`config.mk`:
```
export PLATFORM = ihp-sg13g2
export DESIGN_NAME = id_stage
export DESIGN_NICKNAME = d
export VERILOG_FILES = /design/src/rtl/id_stage.sv
export SDC_FILE = /design/constraint.sdc
export NUM_CORES = 2
export LEC_CHECK = 0
export ABC_AREA = 1
export BUFFER_PORTS_ARGS = -buffer_cell sg13g2_buf_2
export CAP_MARGIN = 20
export CORE_MARGIN = 25
export CORE_UTILIZATION = 35
export CTS_CLUSTER_DIAMETER = 60
export CTS_CLUSTER_SIZE = 4
export DETAILED_ROUTE_END_ITERATION = 8
export PLACE_DENSITY = 0.61
export SLEW_MARGIN = 40
export SYNTH_ARGS = -nofsm -noshare
export SYNTH_HDL_FRONTEND = slang
export SYNTH_SLANG_ARGS = --single-unit
```
`constraint.sdc`:
```
create_clock -name clk -period 1.2 [get_ports clk]
set_input_delay 0.06 -clock clk [delete_from_list [all_inputs] [get_ports clk]]
set_output_delay 0.06 -clock clk [all_outputs]
set_load 0.05 [all_outputs]
```
`src/rtl/id_stage.sv`:
```
// Purpose: MIPS-32 instruction decode stage: control decode, 32x32 register file with WB bypass, sign extension, load-use detection, ID/EX latch.
// Latency: one cycle from instr_in/npc_in to the ID/EX outputs; WB write to read is zero cycles through the bypass.
// Backpressure: stall is combinational; it holds PC and IF/ID upstream while this stage inserts a bubble into ID/EX.
//
// Ports:
//   clk, rst_n                          pipeline clock, asynchronous active-low reset
//   npc_in, instr_in                    PC+4 and instruction from the IF/ID latch
//   flush                               branch-taken squash, turns the next ID/EX capture into a bubble
//   wb_regwrite, wb_write_reg,
//   wb_write_data                       register-file write port driven by WB
//   stall                               load-use hazard indication to IF
//   wb_ctl_out {RegWrite, MemtoReg}, m_ctl_out {Branch, MemRead, MemWrite},
//   ex_ctl_out {RegDst, ALUOp[1:0], ALUSrc}, npc_out, rd1_out, rd2_out,
//   imm_out, rt_out, rd_out, rs_out     ID/EX latch contents

module id_stage (
    input  logic        clk,
    input  logic        rst_n,
    input  logic [31:0] npc_in,
    input  logic [31:0] instr_in,
    input  logic        flush,
    input  logic        wb_regwrite,
    input  logic [4:0]  wb_write_reg,
    input  logic [31:0] wb_write_data,
    output logic        stall,
    output logic [1:0]  wb_ctl_out,
    output logic [2:0]  m_ctl_out,
    output logic [3:0]  ex_ctl_out,
    output logic [31:0] npc_out,
    output logic [31:0] rd1_out,
    output logic [31:0] rd2_out,
    output logic [31:0] imm_out,
    output logic [4:0]  rt_out,
    output logic [4:0]  rd_out,
    output logic [4:0]  rs_out
);

    localparam logic [5:0] OP_RTYPE = 6'h00;
    localparam logic [5:0] OP_LW    = 6'h23;
    localparam logic [5:0] OP_SW    = 6'h2B;
    localparam logic [5:0] OP_BEQ   = 6'h04;

    // Instruction fields
    logic [5:0]  w_opcode;
    logic [4:0]  w_rs;
    logic [4:0]  w_rt;
    logic [4:0]  w_rd;
    logic [15:0] w_imm;

    assign w_opcode = instr_in[31:26];
    assign w_rs     = instr_in[25:21];
    assign w_rt     = instr_in[20:16];
    assign w_rd     = instr_in[15:11];
    assign w_imm    = instr_in[15:0];

    // Decoded control
    logic [1:0] w_wb_ctl;
    logic [2:0] w_m_ctl;
    logic [3:0] w_ex_ctl;

    always_comb begin
        w_wb_ctl = 2'b00;
        w_m_ctl  = 3'b000;
        w_ex_ctl = 4'b0000;
        case (w_opcode)
            OP_RTYPE: begin
                w_wb_ctl = 2'b10;     // RegWrite
                w_ex_ctl = 4'b1100;   // RegDst, ALUOp=10
            end
            OP_LW: begin
                w_wb_ctl = 2'b11;     // RegWrite, MemtoReg
                w_m_ctl  = 3'b010;    // MemRead
                w_ex_ctl = 4'b0001;   // ALUSrc
            end
            OP_SW: begin
                w_m_ctl  = 3'b001;    // MemWrite
                w_ex_ctl = 4'b0001;   // ALUSrc
            end
            OP_BEQ: begin
                w_m_ctl  = 3'b100;    // Branch
                w_ex_ctl = 4'b0010;   // ALUOp=01
            end
            default: ;                // unknown opcode decodes as a NOP
        endcase
    end

    // Register file; $0 is never written and always reads as zero
    logic [31:0] r_regs [32];
    logic        w_wb_we;
    logic [31:0] w_rd1;
    logic [31:0] w_rd2;

    assign w_wb_we = wb_regwrite && (wb_write_reg != 5'd0);

    always_ff @(posedge clk or negedge rst_n) begin
        if (!rst_n) begin
            for (int i = 0; i < 32; i++) begin
                r_regs[i] <= 32'd0;
            end
        end else if (w_wb_we) begin
            r_regs[wb_write_reg] <= wb_write_data;
        end
    end

    // Write-first bypass: a same-cycle WB write to the register being read wins
    always_comb begin
        if (w_rs == 5'd0)
            w_rd1 = 32'd0;
        else if (w_wb_we && (wb_write_reg == w_rs))
            w_rd1 = wb_write_data;
        else
            w_rd1 = r_regs[w_rs];

        if (w_rt == 5'd0)
            w_rd2 = 32'd0;
        else if (w_wb_we && (wb_write_reg == w_rt))
            w_rd2 = wb_write_data;
        else
            w_rd2 = r_regs[w_rt];
    end

    // ID/EX latch
    logic [1:0]  r_wb_ctl;
    logic [2:0]  r_m_ctl;
    logic [3:0]  r_ex_ctl;
    logic [31:0] r_npc;
    logic [31:0] r_rd1;
    logic [31:0] r_rd2;
    logic [31:0] r_imm;
    logic [4:0]  r_rt;
    logic [4:0]  r_rd;
    logic [4:0]  r_rs;
    logic        w_stall;
    logic        w_bubble;

    // A load now in ID/EX whose destination is a source of the instruction in ID
    assign w_stall  = r_m_ctl[1] && (r_rt != 5'd0) && ((r_rt == w_rs) || (r_rt == w_rt));
    assign w_bubble = flush || w_stall;

    always_ff @(posedge clk or negedge rst_n) begin
        if (!rst_n) begin
            r_wb_ctl <= 2'b00;
            r_m_ctl  <= 3'b000;
            r_ex_ctl <= 4'b0000;
            r_npc    <= 32'd0;
            r_rd1    <= 32'd0;
            r_rd2    <= 32'd0;
            r_imm    <= 32'd0;
            r_rt     <= 5'd0;
            r_rd     <= 5'd0;
            r_rs     <= 5'd0;
        end else begin
            // Only the controls are squashed; data fields load regardless
            r_wb_ctl <= w_bubble ? 2'b00   : w_wb_ctl;
            r_m_ctl  <= w_bubble ? 3'b000  : w_m_ctl;
            r_ex_ctl <= w_bubble ? 4'b0000 : w_ex_ctl;
            r_npc    <= npc_in;
            r_rd1    <= w_rd1;
            r_rd2    <= w_rd2;
            r_imm    <= {{16{w_imm[15]}}, w_imm};
            r_rt     <= w_rt;
            r_rd     <= w_rd;
            r_rs     <= w_rs;
        end
    end

    assign stall      = w_stall;
    assign wb_ctl_out = r_wb_ctl;
    assign m_ctl_out  = r_m_ctl;
    assign ex_ctl_out = r_ex_ctl;
    assign npc_out    = r_npc;
    assign rd1_out    = r_rd1;
    assign rd2_out    = r_rd2;
    assign imm_out    = r_imm;
    assign rt_out     = r_rt;
    assign rd_out     = r_rd;
    assign rs_out     = r_rs;

endmodule

```
`ihp-sg13g2_excerpts/config.mk`:
```
# Excerpt of ihp-sg13g2/config.mk
# A value set with ?= is a default, which the design's own settings replace.
export DONT_USE_CELLS += \
sg13g2_lgcp_1 \
sg13g2_sighold \
sg13g2_slgcp_1 \
sg13g2_dfrbp_2
export CORE_MARGIN ?= 17.5
export PLACE_DENSITY ?= 0.65
export MIN_ROUTING_LAYER    ?= Metal2
export MAX_ROUTING_LAYER    ?= Metal5
```
`ihp-sg13g2_excerpts/tech.lef`:
```
# Excerpt of ihp-sg13g2/lef/sg13g2_tech.lef
LAYER Metal2
  TYPE ROUTING ;
  DIRECTION VERTICAL ;
  PITCH 0.48 ;
  WIDTH 0.20 ;
END Metal2
LAYER Metal3
  TYPE ROUTING ;
  DIRECTION HORIZONTAL ;
  PITCH 0.42 ;
  WIDTH 0.20 ;
END Metal3
LAYER Metal4
  TYPE ROUTING ;
  DIRECTION VERTICAL ;
  PITCH 0.48 ;
  WIDTH 0.20 ;
END Metal4
LAYER Metal5
  TYPE ROUTING ;
  DIRECTION HORIZONTAL ;
  PITCH 0.42 ;
  WIDTH 0.20 ;
END Metal5
# Excerpt of ihp-sg13g2/lef/sg13g2_stdcell.lef
SITE CoreSite
  CLASS CORE ;
  SIZE 0.48 BY 3.78 ;
END CoreSite
```
`ihp-sg13g2_excerpts/setRC.tcl`:
```
# Excerpt of ihp-sg13g2/setRC.tcl
# kohm/um and pF/um, for estimates until the routed wires are extracted.
set_layer_rc -layer Metal2 -resistance 2.53519E-03 -capacitance 1.69121E-04
set_layer_rc -layer Metal3 -resistance 1.54329E-03 -capacitance 1.82832E-04
set_layer_rc -layer Metal4 -resistance 6.31424E-04 -capacitance 1.66454E-04
set_layer_rc -layer Metal5 -resistance 6.84051E-04 -capacitance 8.57431E-05
set_wire_rc -signal -resistance 2.07259E-03 -capacitance 1.73072E-04
set_wire_rc -clock -resistance 2.48603E-03 -capacitance 1.44812E-04
```
`ihp-sg13g2_excerpts/cells.lib`:
```
/* An excerpt, not the whole library; the values are those that the flow read. Cells: for some kinds
   of gate, the type with the most total area after synthesis. Some cells of the worst setup path
   after synthesis are included. Delay tables are given for some arcs of that path. Everything else
   is left out. */
/* ihp-sg13g2/lib/sg13g2_stdcell_typ_1p20V_25C.lib */
library (sg13g2_stdcell_typ_1p20V_25C) {
  delay_model : table_lookup;
  capacitive_load_unit (1,pf);
  leakage_power_unit : "1pW";
  time_unit : "1ns";
  voltage_unit : "1V";
  nom_temperature : 25;
  nom_voltage : 1.2;
  operating_conditions (sg13g2_stdcell_typ_1p20V_25C) {
    process : 1;
    temperature : 25;
    voltage : 1.2;
  }
  lu_table_template (TIMING_DELAY_7x7ds1) {
    variable_1 : input_net_transition;
    variable_2 : total_output_net_capacitance;
  }
  cell (sg13g2_buf_1) {
    area : 7.2576;
    pin (X) {
      direction : "output";
      function : "A";
      timing () {
        related_pin : "A";
        timing_sense : positive_unate;
        timing_type : combinational;
        cell_rise (TIMING_DELAY_7x7ds1) {
          index_1 ("0.0186, 0.0966, 0.174, 0.3294, 0.6408, 1.263, 2.5074");
          index_2 ("0.001, 0.0234, 0.039, 0.0648, 0.108, 0.18, 0.3");
          values ( \
            "0.0497009, 0.115315, 0.158891, 0.230819, 0.350969, 0.551218, 0.884669", \
            "0.0829743, 0.149228, 0.192875, 0.26469, 0.385024, 0.585176, 0.91895", \
            "0.103788, 0.170779, 0.214343, 0.286279, 0.406452, 0.606907, 0.940268", \
            "0.132908, 0.202704, 0.246186, 0.317797, 0.437829, 0.63809, 0.971759", \
            "0.172056, 0.249008, 0.292117, 0.363637, 0.483223, 0.683356, 1.01661", \
            "0.224761, 0.315172, 0.358203, 0.429152, 0.5489, 0.747993, 1.08054", \
            "0.295565, 0.406667, 0.45348, 0.525325, 0.64542, 0.845755, 1.1786" \
          );
        }
      }
    }
    pin (A) {
      direction : "input";
      capacitance : 0.00226339;
    }
  }
  cell (sg13g2_dfrbpq_1) {
    area : 48.9888;
    cell_leakage_power : 510.516;
    pin (Q) {
      direction : "output";
      function : "IQ";
    }
    pin (CLK) {
      direction : "input";
      capacitance : 0.00276968;
    }
    pin (D) {
      direction : "input";
      capacitance : 0.00141962;
    }
    pin (RESET_B) {
      direction : "input";
      capacitance : 0.00508666;
    }
    ff (IQ,IQN) {
      clear : "RESET_B'";
      clocked_on : "CLK";
      next_state : "D";
    }
  }
  cell (sg13g2_nand2_1) {
    area : 7.2576;
    cell_leakage_power : 81.2456;
    pin (Y) {
      direction : "output";
      function : "!(A*B)";
      timing () {
        related_pin : "B";
        timing_sense : negative_unate;
        timing_type : combinational;
        cell_rise (TIMING_DELAY_7x7ds1) {
          index_1 ("0.0186, 0.0966, 0.174, 0.3294, 0.6408, 1.263, 2.5074");
          index_2 ("0.001, 0.0234, 0.039, 0.0648, 0.108, 0.18, 0.3");
          values ( \
            "0.0264791, 0.090237, 0.133536, 0.204924, 0.324401, 0.523744, 0.855106", \
            "0.0522366, 0.133473, 0.178013, 0.249646, 0.36911, 0.568743, 0.899858", \
            "0.0659379, 0.1681, 0.217453, 0.29175, 0.411651, 0.610547, 0.942475", \
            "0.0840519, 0.222351, 0.284003, 0.369849, 0.497313, 0.699015, 1.03054", \
            "0.106256, 0.301444, 0.384298, 0.495999, 0.649235, 0.869541, 1.20945", \
            "0.131124, 0.403961, 0.522651, 0.673976, 0.877915, 1.15026, 1.53505", \
            "0.154918, 0.530652, 0.699457, 0.919187, 1.20134, 1.57142, 2.06205" \
          );
        }
      }
    }
    pin (A) {
      direction : "input";
      capacitance : 0.00288593;
    }
    pin (B) {
      direction : "input";
      capacitance : 0.00297812;
    }
  }
  cell (sg13g2_nor2_1) {
    area : 7.2576;
    pin (Y) {
      direction : "output";
      function : "!(A+B)";
      timing () {
        related_pin : "B";
        timing_sense : negative_unate;
        timing_type : combinational;
        cell_rise (TIMING_DELAY_7x7ds1) {
          index_1 ("0.0186, 0.0966, 0.174, 0.3294, 0.6408, 1.263, 2.5074");
          index_2 ("0.001, 0.0234, 0.039, 0.0648, 0.108, 0.18, 0.3");
          values ( \
            "0.0354437, 0.167884, 0.257977, 0.406183, 0.654438, 1.06774, 1.75696", \
            "0.0583183, 0.203188, 0.293381, 0.442158, 0.690831, 1.10461, 1.79402", \
            "0.0706742, 0.236449, 0.327929, 0.476635, 0.725244, 1.14, 1.82824", \
            "0.0875366, 0.294866, 0.395804, 0.54924, 0.798443, 1.21217, 1.90141", \
            "0.110238, 0.382659, 0.507416, 0.682432, 0.944948, 1.36212, 2.05097", \
            "0.139966, 0.503209, 0.664244, 0.885028, 1.19355, 1.64636, 2.34522", \
            "0.178398, 0.659607, 0.878351, 1.16965, 1.5666, 2.11326, 2.89652" \
          );
        }
      }
    }
    pin (A) {
      direction : "input";
      capacitance : 0.00304068;
    }
    pin (B) {
      direction : "input";
      capacitance : 0.00291906;
    }
  }
  cell (sg13g2_o21ai_1) {
    area : 9.072;
    cell_leakage_power : 126.64;
    pin (Y) {
      direction : "output";
      function : "!((A1+A2)*B1)";
    }
    pin (A1) {
      direction : "input";
      capacitance : 0.00337155;
    }
    pin (A2) {
      direction : "input";
      capacitance : 0.0033406;
    }
    pin (B1) {
      direction : "input";
      capacitance : 0.00320963;
    }
  }
}
```
# Word level (Yosys, flattened, before mapping)

Cells that the tools add are included.

Flip-flop bits (word level): 1160
Input bits: 105
Output and inout bits: 153

Order comparisons: 4
Equality and inequality tests: 7
Mux-type cells: 19
Bitwise logic cells: 3
Reductions and logical operators: 14

Operators by type and width:

| kind               | count |
|---|---|
| $bwmux 1024        | 1 |
| $bmux 32 s5        | 2 |
| $mux 32            | 9 |
| $demux 32 s5       | 1 |
| $eq 5x5->1         | 4 |
| $ge 6x6->1 const B | 3 |
| $not 5->6          | 3 |
| $eq 6x6->1 const B | 2 |
| $pmux 4 s3         | 1 |
| $logic_not 5->1    | 2 |
| $reduce_bool 5->1  | 2 |
| $pmux 3 s3         | 1 |
| $eq 6x3->1 const B | 1 |
| $logic_and 1x1->1  | 6 |
| $logic_not 6->1    | 1 |
| $lt 6x1->1 const B | 1 |
| $mux 4             | 1 |
| $pmux 2 s2         | 1 |
| $mux 3             | 1 |
| $logic_or 1x1->1   | 2 |
| $mux 2             | 1 |
| $reduce_or 2->1    | 1 |

# Logic depth before layout (Yosys ltp)

Depth in word-level cells: 6
Mapped depth: 14
Depth with buffers taken out: 12

# Worst setup path after synthesis

Ideal clock, no wire load.

Path type: reg2reg
Start point: register r_rt[3] (netlist: rt_out[3])
End point: register r_wb_ctl[1] (netlist: wb_ctl_out[1])
Setup time: 0.120 ns
Arrival: 0.985 ns
Slack: 0.095 ns
Cell stages (with the launch flop): 12
Period minus slack after synthesis: 1.105 ns
Cell sequence: dfrbpq_1 -> buf_1 -> nand2b_1 -> nand3_1 -> nor2_1 -> nand2_1 -> nand2_1 -> nand2_1 -> nand2_1 -> nor2b_1 -> nand2_1 -> nand2_1

Word-level cells in the longest chain between the ends: 5

Ends and longest elaborated chain:

| item                                                         | RTL line | text |
|---|---|---|
| start, declared                                              | 130      | `logic [4:0] r_rt;` |
| start signal, assigned                                       | 161      | `r_rt <= w_rt;` |
| $eq 5x5->1 / $reduce_bool 5->1 (equally long branches)       | 137      | `assign w_stall = r_m_ctl[1] && (r_rt != 5'd0) && ((r_rt == w_rs) \|\| (r_rt == w_rt));` |
| $logic_or 1x1->1 / $logic_and 1x1->1 (equally long branches) | 137      |  |
| $logic_and 1x1->1 (*)                                        | 137      |  |
| $logic_or 1x1->1 (*)                                         | 138      | `assign w_bubble = flush \|\| w_stall;` |
| $mux 2 (*)                                                   | 154      | `r_wb_ctl <= w_bubble ? 2'b00 : w_wb_ctl;` |
| end signal, assigned                                         | 154      |  |
| end, declared                                                | 123      | `logic [1:0] r_wb_ctl;` |

Every way passes the cells marked *; elsewhere a longest branch is shown, timed or not.
A chain may end at the register's enable or synchronous reset.

# Worst setup path in the final report

Start point: register r_rt[3] (netlist: rt_out[3])
End point: output stall

Word-level cells in the longest chain between the ends: 3

Ends and longest elaborated chain:

| item                                                         | RTL line | text |
|---|---|---|
| $eq 5x5->1 / $reduce_bool 5->1 (equally long branches)       | 137      |  |
| $logic_or 1x1->1 / $logic_and 1x1->1 (equally long branches) | 137      |  |
| $logic_and 1x1->1 (*)                                        | 137      |  |
| end, declared                                                | 25       | `output logic stall,` |

Marks and branches as above.

# The excerpt's cells in the synthesized netlist

Cells by type:

| cell                          | count | area (um^2) |
|---|---|---|
| dfrbpq_1                      | 1120  | 54867.5 |
| o21ai_1                       | 1525  | 13834.8 |
| nand2_1                       | 1889  | 13709.6 |
| nor2_1                        | 257   | 1865.2 |
| buf_1                         | 140   | 1016.1 |
| types not in the excerpt (27) | 2845  | 28845.0 |
| all cells                     | 7776  | 114138.1 |

# Cell delays on the worst setup path before layout

Ideal clock, no wire load.

Path type: reg2reg
Launch clock arrival: 0.0000 ns

Arcs:

| cell     | timing arc | edge in and out | slew at the input (ns) | fanout | output load (pF) | cell delay (ns) |
|---|---|---|---|---|---|---|
| dfrbpq_1 | CLK->Q     | rise->rise      | 0.0000                 | 2      | 0.0523           | 0.2928 |
| buf_1    | A->X       | rise->rise      | 0.2189                 | 4      | 0.0136           | 0.1502 |
| nand2b_1 | A_N->Y     | rise->rise      | 0.0692                 | 1      | 0.0031           | 0.0799 |
| nand3_1  | C->Y       | rise->fall      | 0.0316                 | 1      | 0.0028           | 0.0727 |
| nor2_1   | B->Y       | fall->rise      | 0.0615                 | 1      | 0.0029           | 0.0600 |
| nand2_1  | A->Y       | rise->fall      | 0.0513                 | 1      | 0.0029           | 0.0482 |
| nand2_1  | B->Y       | fall->rise      | 0.0375                 | 1      | 0.0029           | 0.0386 |
| nand2_1  | A->Y       | rise->fall      | 0.0346                 | 4      | 0.0113           | 0.0800 |
| nand2_1  | A->Y       | fall->rise      | 0.0780                 | 1      | 0.0030           | 0.0459 |
| nor2b_1  | A->Y       | rise->fall      | 0.0349                 | 2      | 0.0057           | 0.0382 |
| nand2_1  | A->Y       | fall->rise      | 0.0318                 | 2      | 0.0058           | 0.0410 |
| nand2_1  | A->Y       | rise->fall      | 0.0381                 | 1      | 0.0014           | 0.0377 |

Arrival: 0.9852 ns
Required time: 1.0804 ns
Slack: 0.0952 ns

==> flow_metrics.env <==
export IMPL_grt_pass1_wl_mm=538
export IMPL_post_route_drc_count=0
export IMPL_nWellTaps=0
export IMPL_yosysSeqAreaShare=0.481
export IMPL_postRouteAntennaNets=0
export IMPL_ys_ff_latch=1120
export IMPL_hold_viol_final=1
export IMPL_crit_path_top_delay_cell="dfrbpq_2"
export IMPL_yosysTopAreaCell="dfrbpq_1"
export IMPL_cap_violations=0
export IMPL_syn_area_mm2=0.114
export IMPL_antenna_found_initial=3
export IMPL_cts_clk_slew_worst_paths_ns=0.02
export IMPL_violations="hold timing, fanout limit, setup timing"
export IMPL_vias=66400
export IMPL_area_growth_pct=33.1
export IMPL_crit_fanout=5
export IMPL_cp_top_family="simple AND/OR/NAND/NOR gates"
export IMPL_dr_pass1_iters=5
export IMPL_final_max_slew_viol_count=0
export IMPL_cp_cell_sequence="nand2b_1 -> nand3_1 -> nor2_1 -> nand2_1 -> nand2_2 -> nand2_2 -> inv_2 -> buf_8"
export IMPL_hpwl_mm=293
export IMPL_tightest_slew_ns=0.477
export IMPL_syn_num_nets=7881
export IMPL_grt_max_degree=17
export IMPL_dpl_cell_area_mm2=0.131
export IMPL_cts_sinks=1120
export IMPL_rsz0062_at_grt="true"
export IMPL_endpoint_kind="primary output"
export IMPL_reg2reg_setup_slack_ns=0.04
export IMPL_max_freq_ghz=0.791
export IMPL_grtUsageTotal=0.124
export IMPL_wl_per_cell_um=39.9
export IMPL_start_util=0.353
export IMPL_layout_commonest_cell="nand2_1"
export IMPL_postLayoutCoreUtil=0.470
export IMPL_worst_ep_required_time_ns=1.14
export IMPL_rows=150
export IMPL_dieArea_mm2=0.386
export IMPL_startpoint_type="flop"
export IMPL_path_buf_inv=2
export IMPL_worstPathArrival_ns=1.20
export IMPL_synth_cells=7776
export IMPL_overflow=0
export IMPL_die_y_um=621
export IMPL_status="complete, but fails checks"
export IMPL_cts_tree="built"
export IMPL_ios=258
export IMPL_clkLatencyLatePin_ns=0.46
export IMPL_fin_ws_ns=-0.0639
export IMPL_cts_made_buffers=373
export IMPL_irDropWorstVdd_mv=39.2
export IMPL_coreArea_mm2=0.323
export IMPL_placedCellCount=9035
export IMPL_powerDensity_mw_per_mm2=943
export IMPL_hold_class="in2reg"
export IMPL_path_class="reg2out"
export IMPL_gp_congestion=0.535
export IMPL_final_layout_size_suffix_gt1_frac=0.183
export IMPL_vias_per_cell=6.89
export IMPL_final_area_mm2=0.152
export IMPL_crit_top_cell="nand2_2"
export IMPL_drt_total_wl_mm=384
export IMPL_yosys_area_top_type_share=0.481
export IMPL_layout_nets=9668
export IMPL_fin_cells=9630
export IMPL_drv_fanout=2
export IMPL_grt_pass1_vias=63000
export IMPL_critPathMaxStageDelay_ns=0.21
export IMPL_leakagePower_nw=12100
export IMPL_htree_levels=6
export IMPL_yosys_top_cells_area="dfrbpq_1 48%, o21ai_1 12%, nand2_1 12%"
export IMPL_clockBufferDepth=4
export IMPL_postSynthAreaPerCell_um2=14.7
export IMPL_skew_ns=0.0182
export IMPL_relSlewSlack=0.810
export IMPL_synthDistinctLibCells=32
export IMPL_cts_hold_buf=144
export IMPL_finalSetupViolCount=6
export IMPL_finalPower_mw=143
export IMPL_holdWs_ns=-0.162
export IMPL_die_width_um=621
export IMPL_final_cell_mix="1,884 x nand2_1, 1,525 x o21ai_1, 1,114 x dfrbpq_1"
export IMPL_portBuffers=257
export IMPL_cts_root_buffer="buf_16"
export IMPL_min_period_over_period=1.05
export IMPL_drt_iter0_drc=5807
export IMPL_ys_warn_count=1
export IMPL_period_needed_ns=1.26
## routing by layer
metal	global-route usage	wire, um	vias up
Metal5	0.0000867	481	-
Metal2	0.290	178000	32000
Metal3	0.198	170000	3807
Metal4	0.0163	36000	80
Metal1	-	-	30500
## final cells by class
cell class / count / area (um^2)
fill: 18500 / 171000
sequential: 1120 / 54900
multi-input combinational: 5443 / 46100
timing repair buffer: 2164 / 29900
clock buffer: 401 / 18200
inverter: 461 / 2580
clock inverter: 35 / 214
antenna: 6 / 32.7
## worst paths after layout
check / start / end / cells past startpoint
setup reg to reg: rt_out[3] / wb_ctl_out[1] / 13
hold / removal: instr_in[21] / rs_out[0] / 1
setup / recovery: rt_out[3] / stall / 8
min in group asynchronous: rst_n / npc_out[28] / 2
hold reg to reg: r_regs[583] / r_regs[583] / 2
max in group asynchronous: rst_n / rd2_out[4] / 4
## Yosys cell counts, drive strengths merged
cell type,n
nand2,1893
nand3,478
or2,1
xnor2,13
nand2b,129
xor2,6
inv,461
nand3b,11
nor2b,84
a21o,17
nor4,4
and2,6
nor3,77
a21oi,774
and3,2
o21ai,1525
a22oi,153
a221oi,2
nand4,6
buf,752
dfrbpq,1120
nor2,262
## state kept, by name, indices dropped and copies added (netlist names), 2 cells and up
register	cells
ex_ctl_out	3
imm_out	15
m_ctl_out	2
npc_out	32
r_regs	992
rd1_out	32
rd2_out	32
rs_out	5
rt_out	5
## metrics by stage
step	worst slack, ns	TNS (ns)
after CTS	-0.165	-0.399
after detailed placement	-0.750	-133.31
after global placement	-0.637	-96.05
after global routing	-0.228	-0.228
after floorplan	0.0953	0
final	-0.0639	-0.149
## cells by family after synthesis
| kind of cell | after synthesis | synth area share |
|---|---|---|
| XOR/XNOR | 19 | 0.00242 |
| buffers and inverters | 1213 | 0.116 |
| AO/OA/AOI/OAI | 2471 | 0.199 |
| flip-flops | 1120 | 0.481 |
| AND/OR/NAND/NOR | 2953 | 0.202 |
## what timing repair did
action / in CTS / in global routing
endpoints found under the hold margin: 280 / 1
pin swaps: 1 / 9
resized for setup: 19 / 30
endpoints found under the setup margin: 16 / 21
setup buffers: 8 / 5
## power breakdown
| part | switching (mW) | internal [mW] |
|---|---|---|
| sequential | 3.39 | 59.0 |
| combinational | 8.62 | 6.06 |
| clock | 17.6 | 48.5 |
Note: power is estimated with default switching activity, not from simulation.
